### config.mk
export PLATFORM = ihp-sg13g2
export DESIGN_NAME = bit_serializer_flat
export DESIGN_NICKNAME = d
export VERILOG_FILES = /design/src/rtl/bit_serializer_pkg.sv /design/src/rtl/bit_serializer_if.sv /design/src/rtl/bit_serializer.sv /design/src/flat_wrapper.sv
export SDC_FILE = /design/constraint.sdc
export NUM_CORES = 1
export LEC_CHECK = 0
export ABC_AREA = 0
export BUFFER_PORTS_ARGS = -buffer_cell sg13g2_buf_2
export CAP_MARGIN = 40
export CORE_AREA = 18 18 81 84
export CTS_CLUSTER_SIZE = 8
export DETAILED_ROUTE_END_ITERATION = 7
export DIE_AREA = 0 0 99 102
export HOLD_SLACK_MARGIN = 0.05
export PLACE_DENSITY_LB_ADDON = 0.3
export SYNTH_ARGS = -nofsm -noshare
export SYNTH_HDL_FRONTEND = slang
export SYNTH_SLANG_ARGS = --single-unit
### constraint.sdc
create_clock -name clk -period 1 [get_ports clk]
set_input_delay 0.1 -clock clk [delete_from_list [all_inputs] [get_ports clk]]
set_output_delay 0.1 -clock clk [all_outputs]
set_load 0.01 [all_outputs]
### src/rtl/bit_serializer_pkg.sv
// Shared types and constants for the bit_serializer parallel-to-serial front end.
package bit_serializer_pkg;

  typedef enum logic {
    IDLE  = 1'b0,
    SHIFT = 1'b1
  } state_t;

  localparam int DEF_WIDTH    = 8;
  localparam bit DEF_IDLE_BIT = 1'b0;

  // Bit counter width; never below one bit so WIDTH=2 still has a counter.
  function automatic int cntWidth(input int width);
    return (width <= 2) ? 1 : $clog2(width);
  endfunction

endpackage

### src/rtl/bit_serializer_if.sv
// Word-in / bit-out bus of the serializer: valid/ready word input plus serial output and status.
interface bit_serializer_if
  import bit_serializer_pkg::*;
#(
  parameter int WIDTH = DEF_WIDTH
);

  logic [WIDTH-1:0] din;
  logic             din_valid;
  logic             din_ready;
  logic             sout;
  logic             sout_valid;
  logic             busy;

  modport master (
    output din, din_valid,
    input  din_ready, sout, sout_valid, busy
  );

  modport slave (
    input  din, din_valid,
    output din_ready, sout, sout_valid, busy
  );

endinterface

### src/rtl/bit_serializer.sv
// Parallel-to-serial shifter with a one-word holding register so consecutive words stream gap-free.
module bit_serializer
  import bit_serializer_pkg::*;
#(
  parameter int WIDTH     = DEF_WIDTH,
  parameter bit MSB_FIRST = 1'b1,
  parameter bit IDLE_BIT  = DEF_IDLE_BIT
) (
  input  logic             clk,
  input  logic             rst,
  bit_serializer_if.slave  io_bus
);

  localparam int             CW   = cntWidth(WIDTH);
  localparam logic [CW-1:0]  LAST = CW'(WIDTH - 1);

  state_t           r_state,    w_stateNext;
  logic [WIDTH-1:0] r_shreg,    w_shregNext;
  logic [WIDTH-1:0] r_hold,     w_holdNext;
  logic [CW-1:0]    r_bitcnt,   w_bitcntNext;
  logic             r_holdFull, w_holdFullNext;
  logic             w_xfer;
  logic             w_loadSlot;

  assign w_xfer     = io_bus.din_valid && !r_holdFull;
  assign w_loadSlot = (r_state == IDLE) || (r_bitcnt == LAST);

  always_ff @(posedge clk or posedge rst) begin
    if (rst) begin
      r_state    <= IDLE;
      r_shreg    <= '0;
      r_hold     <= '0;
      r_bitcnt   <= '0;
      r_holdFull <= 1'b0;
    end else begin
      r_state    <= w_stateNext;
      r_shreg    <= w_shregNext;
      r_hold     <= w_holdNext;
      r_bitcnt   <= w_bitcntNext;
      r_holdFull <= w_holdFullNext;
    end
  end

  // A held word always wins the load slot; otherwise an incoming word bypasses hold.
  always_comb begin
    w_stateNext    = r_state;
    w_shregNext    = r_shreg;
    w_holdNext     = r_hold;
    w_bitcntNext   = r_bitcnt;
    w_holdFullNext = r_holdFull;

    if (w_loadSlot) begin
      w_bitcntNext = '0;
      if (r_holdFull) begin
        w_shregNext    = r_hold;
        w_holdFullNext = 1'b0;
        w_stateNext    = SHIFT;
      end else if (w_xfer) begin
        w_shregNext = io_bus.din;
        w_stateNext = SHIFT;
      end else begin
        w_stateNext = IDLE;
      end
    end else begin
      if (MSB_FIRST) begin
        w_shregNext = {r_shreg[WIDTH-2:0], 1'b0};
      end else begin
        w_shregNext = {1'b0, r_shreg[WIDTH-1:1]};
      end
      w_bitcntNext = r_bitcnt + CW'(1);
    end

    if (w_xfer && !w_loadSlot) begin
      w_holdNext     = io_bus.din;
      w_holdFullNext = 1'b1;
    end
  end

  assign io_bus.din_ready  = !r_holdFull;
  assign io_bus.sout_valid = (r_state == SHIFT);
  assign io_bus.busy       = (r_state == SHIFT) || r_holdFull;
  assign io_bus.sout       = (r_state == SHIFT)
                             ? (MSB_FIRST ? r_shreg[WIDTH-1] : r_shreg[0])
                             : IDLE_BIT;

endmodule

### src/flat_wrapper.sv
// flat-port wrapper written by rule: the top's interface ports become plain ports
module bit_serializer_flat import bit_serializer_pkg::*;
#(
  parameter int WIDTH     = DEF_WIDTH,
  parameter bit MSB_FIRST = 1'b1,
  parameter bit IDLE_BIT  = DEF_IDLE_BIT
)
  (clk, rst, io_bus_din, io_bus_din_valid, io_bus_din_ready, io_bus_sout, io_bus_sout_valid, io_bus_busy);
  bit_serializer_if #(.WIDTH(WIDTH)) io_bus_i ();
  input  logic clk;
  input  logic rst;
  input wire logic [$bits(io_bus_i.din)-1:0] io_bus_din;
  input wire logic [$bits(io_bus_i.din_valid)-1:0] io_bus_din_valid;
  output wire logic [$bits(io_bus_i.din_ready)-1:0] io_bus_din_ready;
  output wire logic [$bits(io_bus_i.sout)-1:0] io_bus_sout;
  output wire logic [$bits(io_bus_i.sout_valid)-1:0] io_bus_sout_valid;
  output wire logic [$bits(io_bus_i.busy)-1:0] io_bus_busy;
  assign io_bus_i.din = io_bus_din;
  assign io_bus_i.din_valid = io_bus_din_valid;
  assign io_bus_din_ready = io_bus_i.din_ready;
  assign io_bus_sout = io_bus_i.sout;
  assign io_bus_sout_valid = io_bus_i.sout_valid;
  assign io_bus_busy = io_bus_i.busy;
  bit_serializer #(.WIDTH(WIDTH), .MSB_FIRST(MSB_FIRST), .IDLE_BIT(IDLE_BIT)) u_core (.clk(clk), .rst(rst), .io_bus(io_bus_i));
endmodule
==> results of run 1 <==
==> routing by layer <==
layer	part of all wire [%]	wire (um)	vias to the layer above	GRT usage, %
Metal5	0	0	-	0
Metal4	0.11	3	0	0
Metal3	46	1290	2	7.36
Metal2	54	1510	271	10.3
Metal1	-	-	335	-
==> critical path: cells and delay by family (launching register included) <==
| kind | cells | cell delay [ns] |
|---|---|---|
| buffers and inverters | 3 | 0.32 |
| DFF | 1 | 0.23 |
| muxes | 2 | 0.29 |
==> kinds of logic (layout without fill, tap and decap cells) <==
group,count (synthesis),after routing
flops,21,21
simple gates,14,14
buf+inv,5,38
mux,30,30
xor+xnor,2,2
compound gates,1,1
==> power by group through the flow <==
stage	sequential, mW	clock [mW]	combinational [mW]
floorplan	1.75	0	0.641
global placement	1.77	0	0.801
detailed placement	1.78	0	0.814
CTS	1.76	0.300	0.830
global route	1.79	0.336	0.904
finish	1.75	0.291	0.825
==> layout by cell type, fill, tap and decap left out <==
cell type  instances
mux2_1            29
buf_2             25
dfrbpq_1          21
buf_1              7
inv_1              4
nand2_1            3
and2_1             3
nor2b_1            2
inv_8              1
nand3_1            1
nand4_1            1
mux2_2             1
and2_2             1
a21oi_1            1
xor2_1             1
or2_1              1
xnor2_1            1
nor2_1             1
nand2b_1           1
buf_4              1
==> state kept, by name, indices dropped and copies added, names as in the netlist <==
name                      cells
u_core.r_holdFull             1
u_core.r_shreg                8
u_core.r_bitcnt               3
u_core.r_hold                 8
u_core.io_bus.sout_valid      1
==> timing repair <==
| item | 4_1_cts | 5_1_grt |
|---|---|---|
| gates cloned | 0 | 0 |
| gates resized for setup | 1 | 1 |
| setup buffers | 2 | 0 |
| pin swaps | 1 | 0 |
| setup endpoints to repair | 13 | 2 |
==> layout make-up <==
type                       instances  area (sq um)  share of cell area, %
sequential                        21          1030                   49.7
multi-input combinational         47           708                   34.2
timing repair buffer              28           247                   11.9
clock buffer                       5          45.4                   2.19
inverter                           2          23.6                   1.14
clock inverter                     3          16.3                  0.789
==> metrics by stage <==
stage          worst slack, ns  instances  area [sq um]  TNS, ns  power [mW]
3_5_place_dp            -0.122         96          1980   -0.916        2.59
4_1_cts                 0.0453        106          2070        0        2.89
5_1_grt                0.00469        106          2070        0        3.03
6_report                0.0490        106          2070        0        2.87
3_3_place_gp            -0.139         96          1980    -1.12        2.57
2_1_floorplan            0.248         73          1830        0        2.39
==> worst min-delay path by stage <==
stage / endpoint / slack (ns) / from / cells after the start
finish: u_core.r_hold[7] / 0.09 / io_bus_din[7] / 2
global route: u_core.r_hold[7] / 0.07 / io_bus_din[7] / 2
CTS: u_core.r_hold[7] / 0.09 / io_bus_din[7] / 2
detailed placement: u_core.r_hold[1] / 0.30 / io_bus_din[1] / 2
global placement: u_core.r_hold[3] / 0.30 / io_bus_din[3] / 2
floorplan: u_core.r_hold[0] / 0.23 / io_bus_din[0] / 1
==> flow_summary.ini, run 1 <==
[pwr]
p_sw_mw = 0.586
pwr-share-clk_pct = 10.1
pwr-share-comb_pct = 28.7
sw_frac_of_total_pct = 20.4
peakVddDrop_uv = 7110
power_frac_seq_pct = 61.1
internal_power_mw = 2.28
p_leak_nw = 134
power.density_nw_per_um2 = 1390

[final_layout]
drive_above_1_share_pct = 27.4
finish.net_count = 116
fin_util_pct = 51.6
synthToLayoutAreaGrowth_pct = 12.9
antennaDiodeCount = 0
fill_cells = 220

[clocking]
cts_root_buf = buf_2
postCtsHoldBufs = 0
cts_sinks = 21
clock_latency_ns = 0.20
clk_pin_slew_worst_paths_ns = 0.07
cts_buffers = 5
htreeDepth = 2
tritoncts = built
clockBufferDepth = 2

[synth]
synth_seq_area_share_pct = 56.1
synth_area_leaders = dfrbpq_1, mux2_1, buf_16
synth_comb_area_leader = multiplexers
syn_area_per_cell_sq_um = 25.1
synth_area_sq_um = 1830
synth-compound-area-share_pct = 0.495
yosysMostFrequentCell = mux2_1
synth_mux_area_share_pct = 29.8
synth-simple-area-share_pct = 6.63
synth_top_cell_by_area = dfrbpq_1
synth_cell_type_count = 18
synthTopCellsByCount = mux2_1, dfrbpq_1, and2_1, nand2_1
yosysTopAreaCellShare_pct = 56.1
ys_ff_latch = 21
synthCells = 73
syn_nets = 84
synthXorXnorAreaFrac_pct = 1.58
yosysWarnings = 1
synth_top_flop_cell = dfrbpq_1

[sta]
hold_viol = 0
final.period_utilization_pct = 95.1
fin_skew_ns = 0.00544
fmax_mhz = 1050
tightest_slew_ns = 0.175
rsz0062_at_grt = no
hold_slack_ns = 0.0938
maxSlewHeadroom_pct = 93.0
setup_violations = 0
drv_fanout = 0
drv_slew = 0
period_minus_slack_ns = 0.951

[worst_setup_path]
crit_fanout = 5
slowest_delay_ns = 0.23
slowest_stage = dfrbpq_1
crit_end = u_core.r_shreg[4]
r2r_cells = 5
timing.critical_path.from = u_core.r_holdFull
r2r_start = u_core.r_holdFull
crit_path_start_kind = flip-flop
crit_type = flip-flop to flip-flop
required_ns = 1.08
crit_top_cell = mux2_1
worst-r2r-setup-slack_ns = 0.05
cp_cell_sequence = inv_8 -> buf_1 -> buf_2 -> mux2_1 -> mux2_1
r2r-end = u_core.r_shreg[4]
end_kind = flip-flop
arrival_ns = 1.04

[floorplan]
dieHeight_um = 102
core_area_sq_um = 4010
die_w_um = 99
ios = 15
taps = 0
die-area_sq_um = 10100
start_util_pct = 45.7
rows = 17

[placed_design]
place_congestion = 0.468
hpwl_mm = 2.08
portBuffers = 14

[detailed_routing]
antenna_left = 0
dr_total_vias = 608
drc = 0
drt-wirelength-per-cell_um = 26.4
firstDrtPassIters = 4
wirelength_mm = 2.79
drt_iter0_markers = 31
avgViaCountPerCell = 5.74

[worst_hold_path]
hold_path_class = input pin to flip-flop

[grt]
grt_pass1_vias = 709
grt_usage_pct = 4.35
grt_max_degree = 9
grt_antenna_before_repair = 0
grt_pass1_wl_mm = 4.58
overflow = 0

[job]
drv_cap = 0

[run_status]
status = finished clean
Note: power is estimated with default switching activity, not from simulation.
==> run 2: changes to the inputs <==
--- a/config.mk
+++ b/config.mk
@@ -9,9 +9,11 @@
 export BUFFER_PORTS_ARGS = -buffer_cell sg13g2_buf_2
 export CAP_MARGIN = 40
 export CORE_AREA = 18 18 81 84
+export CTS_BUF_LIST = sg13g2_buf_4 sg13g2_buf_8
 export CTS_CLUSTER_SIZE = 8
 export DETAILED_ROUTE_END_ITERATION = 7
 export DIE_AREA = 0 0 99 102
+export GPL_TIMING_DRIVEN = 0
 export HOLD_SLACK_MARGIN = 0.05
 export PLACE_DENSITY_LB_ADDON = 0.3
 export SYNTH_ARGS = -nofsm -noshare
==> run 2 against run 1 <==
Effect of this change:
- power is 2.2% higher
- critical path depth unchanged
- non-clock buffer count shrank 5
- sequential share of layout area shrank 0.56 points
- global-route usage decreased by 0.43 points
- largest power group unchanged
- design area up 1.3%
- sequential power is essentially flat
==> flow_summary.ini, run 2 (synthesized netlist as in run 1, its figures left out) <==
[floorplan]
rows = 17
core_area_sq_um = 4010
start_util_pct = 45.7
die_w_um = 99
ios = 15
dieHeight_um = 102
die-area_sq_um = 10100
taps = 0

[sta]
setup_violations = 0
drv_fanout = 0
rsz0062_at_grt = no
fin_ws_ns = 0.0740
fmax_mhz = 1080
final.period_utilization_pct = 92.6
period_minus_slack_ns = 0.926
fin_skew_ns = 0.00163
maxSlewHeadroom_pct = 90.6
tightest_slew_ns = 0.234
fin_setup_tns_ns = 0
hold_viol = 0
drv_slew = 0

[final_layout]
layout_commonest_cell = mux2_1
final_cells = 101
antennaDiodeCount = 0
fin_util_pct = 52.3
drive_above_1_share_pct = 25.7
top_regs = u_core.r_hold x8, u_core.r_shreg x8, u_core.r_bitcnt x3
mostFrequentLayoutCells = mux2_1, dfrbpq_1, buf_2
synthToLayoutAreaGrowth_pct = 14.4
finish.net_count = 111
fill_cells = 222

[worst_setup_path]
r2r-end = u_core.r_hold[6]
r2r_start = u_core.r_holdFull
r2r_cells = 5
required_ns = 1.07
worst-r2r-setup-slack_ns = 0.07
arrival_ns = 1.00
crit_fanout = 8
end_kind = flip-flop
crit_type = flip-flop to flip-flop
crit_path_start_kind = flip-flop
slowest_stage = dfrbpq_2
cp_cell_sequence = inv_8 -> buf_2 -> nand4_1 -> buf_4 -> mux2_1
slowest_delay_ns = 0.23

[pwr]
p_sw_mw = 0.572
power_frac_seq_pct = 60.6
internal_power_mw = 2.36
sw_frac_of_total_pct = 19.5
power.density_nw_per_um2 = 1400
peakVddDrop_uv = 7080
p_leak_nw = 134
pwr-share-clk_pct = 13.0
pwr-share-comb_pct = 26.4

[detailed_routing]
drc = 0
firstDrtPassIters = 2
avgViaCountPerCell = 5.81
wirelength_mm = 2.61
dr_total_vias = 587
drt-metal2-wl_mm = 1.39
wl_metal4_um = 0
drt_iter0_markers = 25
drt-wirelength-per-cell_um = 25.8
wl_metal3_mm = 1.21
antenna_left = 0

[clocking]
clock_latency_ns = 0.18
postCtsHoldBufs = 0
tritoncts = built
postCtsSetupRepairBufs = 0
cts_root_buf = buf_4
clk_pin_slew_worst_paths_ns = 0.04
clockBufferDepth = 2
htreeDepth = 2
cts_sinks = 21
cts_buffers = 5

[grt]
grt_max_degree = 9
grt_pass1_wl_mm = 4.19
grt_pass1_vias = 680
grt_antenna_before_repair = 0
grt_usage_pct = 3.92
overflow = 0

[worst_hold_path]
min_to = u_core.r_hold[0]
hold_path_class = input pin to flip-flop
holdCritStartpoint = io_bus_din[0]
hold_path_depth = 2

[placed_design]
hpwl_mm = 1.91
portBuffers = 13
pre_cts_ws_ns = -0.0606
place_congestion = 0.455
place_inst = 93

[job]
drv_cap = 0

[run_status]
status = finished clean
## run 2: metrics by stage
| step | total power, mW | cell area [sq um] | hold WS [ns] |
|---|---|---|---|
| 4_1_cts | 2.96 | 2090 | 0.110 |
| 2_1_floorplan | 2.39 | 1830 | 0.231 |
| 6_report | 2.93 | 2100 | 0.113 |
| 3_5_place_dp | 2.57 | 2000 | 0.278 |
| 5_1_grt | 3.09 | 2100 | 0.101 |
| 3_3_place_gp | 2.53 | 1950 | 0.272 |
## run 2: layout make-up
| class | count | area (sq um) | share of cell area, % |
|---|---|---|---|
| timing repair buffer | 20 | 172 | 8.23 |
| buffer | 3 | 74.4 | 3.55 |
| inverter | 2 | 23.6 | 1.13 |
| clock buffer | 5 | 72.6 | 3.46 |
| clock inverter | 3 | 16.3 | 0.779 |
| sequential | 21 | 1030 | 49.2 |
| multi-input combinational | 47 | 706 | 33.7 |
## run 2: power by group through the flow
stage | sequential (mW) | clock, mW | combinational (mW)
after global routing | 1.81 | 0.433 | 0.848
final | 1.78 | 0.382 | 0.773
after detailed placement | 1.79 | 0 | 0.779
after global placement | 1.79 | 0 | 0.745
after floorplan | 1.75 | 0 | 0.641
after CTS | 1.78 | 0.392 | 0.787
## run 2: worst max path at each step
stage	start	slack, ns	depth (start not counted)	end
finish	u_core.r_holdFull	0.07	5	u_core.r_hold[6]
global route	u_core.r_holdFull	0.004	5	u_core.r_hold[2]
CTS	u_core.r_bitcnt[0]	0.009	5	u_core.r_shreg[5]
detailed placement	u_core.r_holdFull	-0.06	5	u_core.r_hold[7]
global placement	rst	0.12	2	u_core.r_hold[1]
floorplan	u_core.r_bitcnt[0]	0.25	4	u_core.r_hold[0]
## run 2: critical path: cells and delay by family (launching register included)
kind	cells	cell delay, ns
buf+inv	3	0.31
simple gates	1	0.13
flops	1	0.23
mux	1	0.14
## run 2: per-layer routing
metal   track usage, %  vias up  share of wire [%]
Metal5               0        -                  0
Metal4               0        0                  0
Metal3            6.58        0                 46
Metal2            9.36      261                 53
Metal1               -      326                  -
## run 2: repair_timing
| item | in CTS | in global routing |
|---|---|---|
| gates cloned | 0 | 0 |
| endpoints found under the setup margin | 8 | 13 |
| pin swaps | 0 | 0 |
| resized for setup | 1 | 2 |
==> run 3: changes to the inputs <==
==> constraint.sdc (replaced) <==
create_clock -name clk -period 1.1 [get_ports clk]
set_input_delay 0.11 -clock clk [delete_from_list [all_inputs] [get_ports clk]]
set_output_delay 0.11 -clock clk [all_outputs]
set_load 0.01 [all_outputs]
==> run 3 against run 2 <==
Effect of this change:
- routed wire length stayed put
- non-clock buffer count stayed put
- count of clock-buffer cells in the layout unchanged
- combinational power fell by 9.4%
- final cell count unchanged
- power decreased by 9.3%
- critical endpoint is now u_core.r_shreg[5]
- highest routed layer unchanged
==> flow_summary.ini, run 3 (synthesized netlist as in run 1, its figures left out) <==
[detailed_routing]
avgViaCountPerCell = 5.79
wl_metal3_mm = 1.21
firstDrtPassIters = 2
drt-metal2-wl_mm = 1.40
wl_metal4_um = 0
wirelength_mm = 2.61
drt_iter0_markers = 25
antenna_left = 0
drc = 0
drt-wirelength-per-cell_um = 25.8
dr_total_vias = 585

[clocking]
cts-resized-gates = 0
htreeDepth = 2
tritoncts = built
postCtsHoldBufs = 0
clock_latency_ns = 0.18
postCtsSetupRepairBufs = 0
cts_root_buf = buf_4
cts_sinks = 21
clockBufferDepth = 2
cts_buffers = 5
clk_pin_slew_worst_paths_ns = 0.04

[worst_setup_path]
crit_path_start_kind = flip-flop
crit_fanout = 8
r2r_cells = 5
crit_type = flip-flop to flip-flop
required_ns = 1.17
worst-r2r-setup-slack_ns = 0.13
slowest_stage = mux2_1
end_kind = flip-flop
arrival_ns = 1.04
slowest_delay_ns = 0.21
cp_cell_sequence = nand3_1 -> and2_1 -> buf_4 -> buf_1 -> mux2_1

[final_layout]
final_area_sq_um = 2090
synthToLayoutAreaGrowth_pct = 14.2
final_cells = 101
finish.net_count = 111
mostFrequentLayoutCells = mux2_1, dfrbpq_1, buf_2
drive_above_1_share_pct = 23.8
layout_commonest_cell = mux2_1
top_regs = u_core.r_hold x8, u_core.r_shreg x8, u_core.r_bitcnt x3
fill_cells = 224
antennaDiodeCount = 0

[placed_design]
place_inst = 93
pre_cts_ws_ns = 0.0394
portBuffers = 13
place_congestion = 0.455
hpwl_mm = 1.91
dpl_cell_area_sq_um = 2000

[sta]
maxSlewHeadroom_pct = 90.6
hold_slack_ns = 0.123
fin_skew_ns = 0.00179
final.period_utilization_pct = 88.1
drv_slew = 0
drv_fanout = 0
tightest_slew_ns = 0.234
rsz0062_at_grt = no
fin_setup_tns_ns = 0
fmax_mhz = 1030
setup_violations = 0
period_minus_slack_ns = 0.969
fin_ws_ns = 0.131
hold_viol = 0

[pwr]
sw_frac_of_total_pct = 19.5
pwr-share-clk_pct = 13.0
power.density_nw_per_um2 = 1270
power_frac_seq_pct = 60.6
p_leak_nw = 133
peakVddDrop_uv = 6410
internal_power_mw = 2.14
pwr-share-comb_pct = 26.3
p_sw_mw = 0.519

[floorplan]
core_area_sq_um = 4010
die-area_sq_um = 10100
ios = 15
dieHeight_um = 102
taps = 0
rows = 17
start_util_pct = 45.7
die_w_um = 99

[run_status]
status = finished clean

[grt]
grt_pass1_vias = 683
grt_pass1_wl_mm = 4.21
overflow = 0
grt_usage_pct = 3.93
grt_max_degree = 9
grt_antenna_before_repair = 0

[job]
drv_cap = 0

[worst_hold_path]
hold_path_depth = 2
hold_path_class = input pin to flip-flop
-- run 3: per-stage QoR --
stage	total power [mW]	utilization (%)
global route	2.80	52.2
CTS	2.69	52.1
floorplan	2.18	-
global placement	2.30	48.6
finish	2.66	52.2
detailed placement	2.33	49.9
-- run 3: final timing paths --
check                                    from                 end
min in group asynchronous                 rst   u_core.r_shreg[7]
max reg2reg                u_core.r_bitcnt[0]   u_core.r_shreg[5]
max in group asynchronous                 rst   u_core.r_shreg[5]
max                        u_core.r_bitcnt[0]   u_core.r_shreg[5]
min                             io_bus_din[0]    u_core.r_hold[0]
min reg2reg                u_core.r_bitcnt[0]  u_core.r_bitcnt[0]
-- run 3: cell type report --
cell class	instances	area, sq um	share of cell area (%)
plain buffers	3	74.4	3.56
clock buffers	5	72.6	3.47
clock inverters	3	16.3	0.781
inverters	2	23.6	1.13
multi-input cells	47	706	33.7
flip-flops and latches	21	1030	49.2
repair buffers	20	171	8.15
-- run 3: power by group through the flow --
| stage | registers, mW | logic (mW) | clock network (mW) |
|---|---|---|---|
| 2_1_floorplan | 1.59 | 0.582 | 0 |
| 3_5_place_dp | 1.63 | 0.708 | 0 |
| 3_3_place_gp | 1.62 | 0.678 | 0 |
| 4_1_cts | 1.62 | 0.712 | 0.357 |
| 5_1_grt | 1.64 | 0.768 | 0.393 |
| 6_report | 1.61 | 0.700 | 0.347 |
-- run 3: per-layer routing --
metal / GRT usage, % / share of wire [%]
Metal2: 9.40 / 54
Metal3: 6.58 / 46
Metal4: 0 / 0
Metal5: 0 / 0
-- run 3: critical path, delay by kind of cell (launching register included) --
kind | cells | cell delay (ns)
multiplexers | 1 | 0.21
AND/OR/NAND/NOR | 2 | 0.17
flip-flops | 1 | 0.20
buffers and inverters | 2 | 0.28
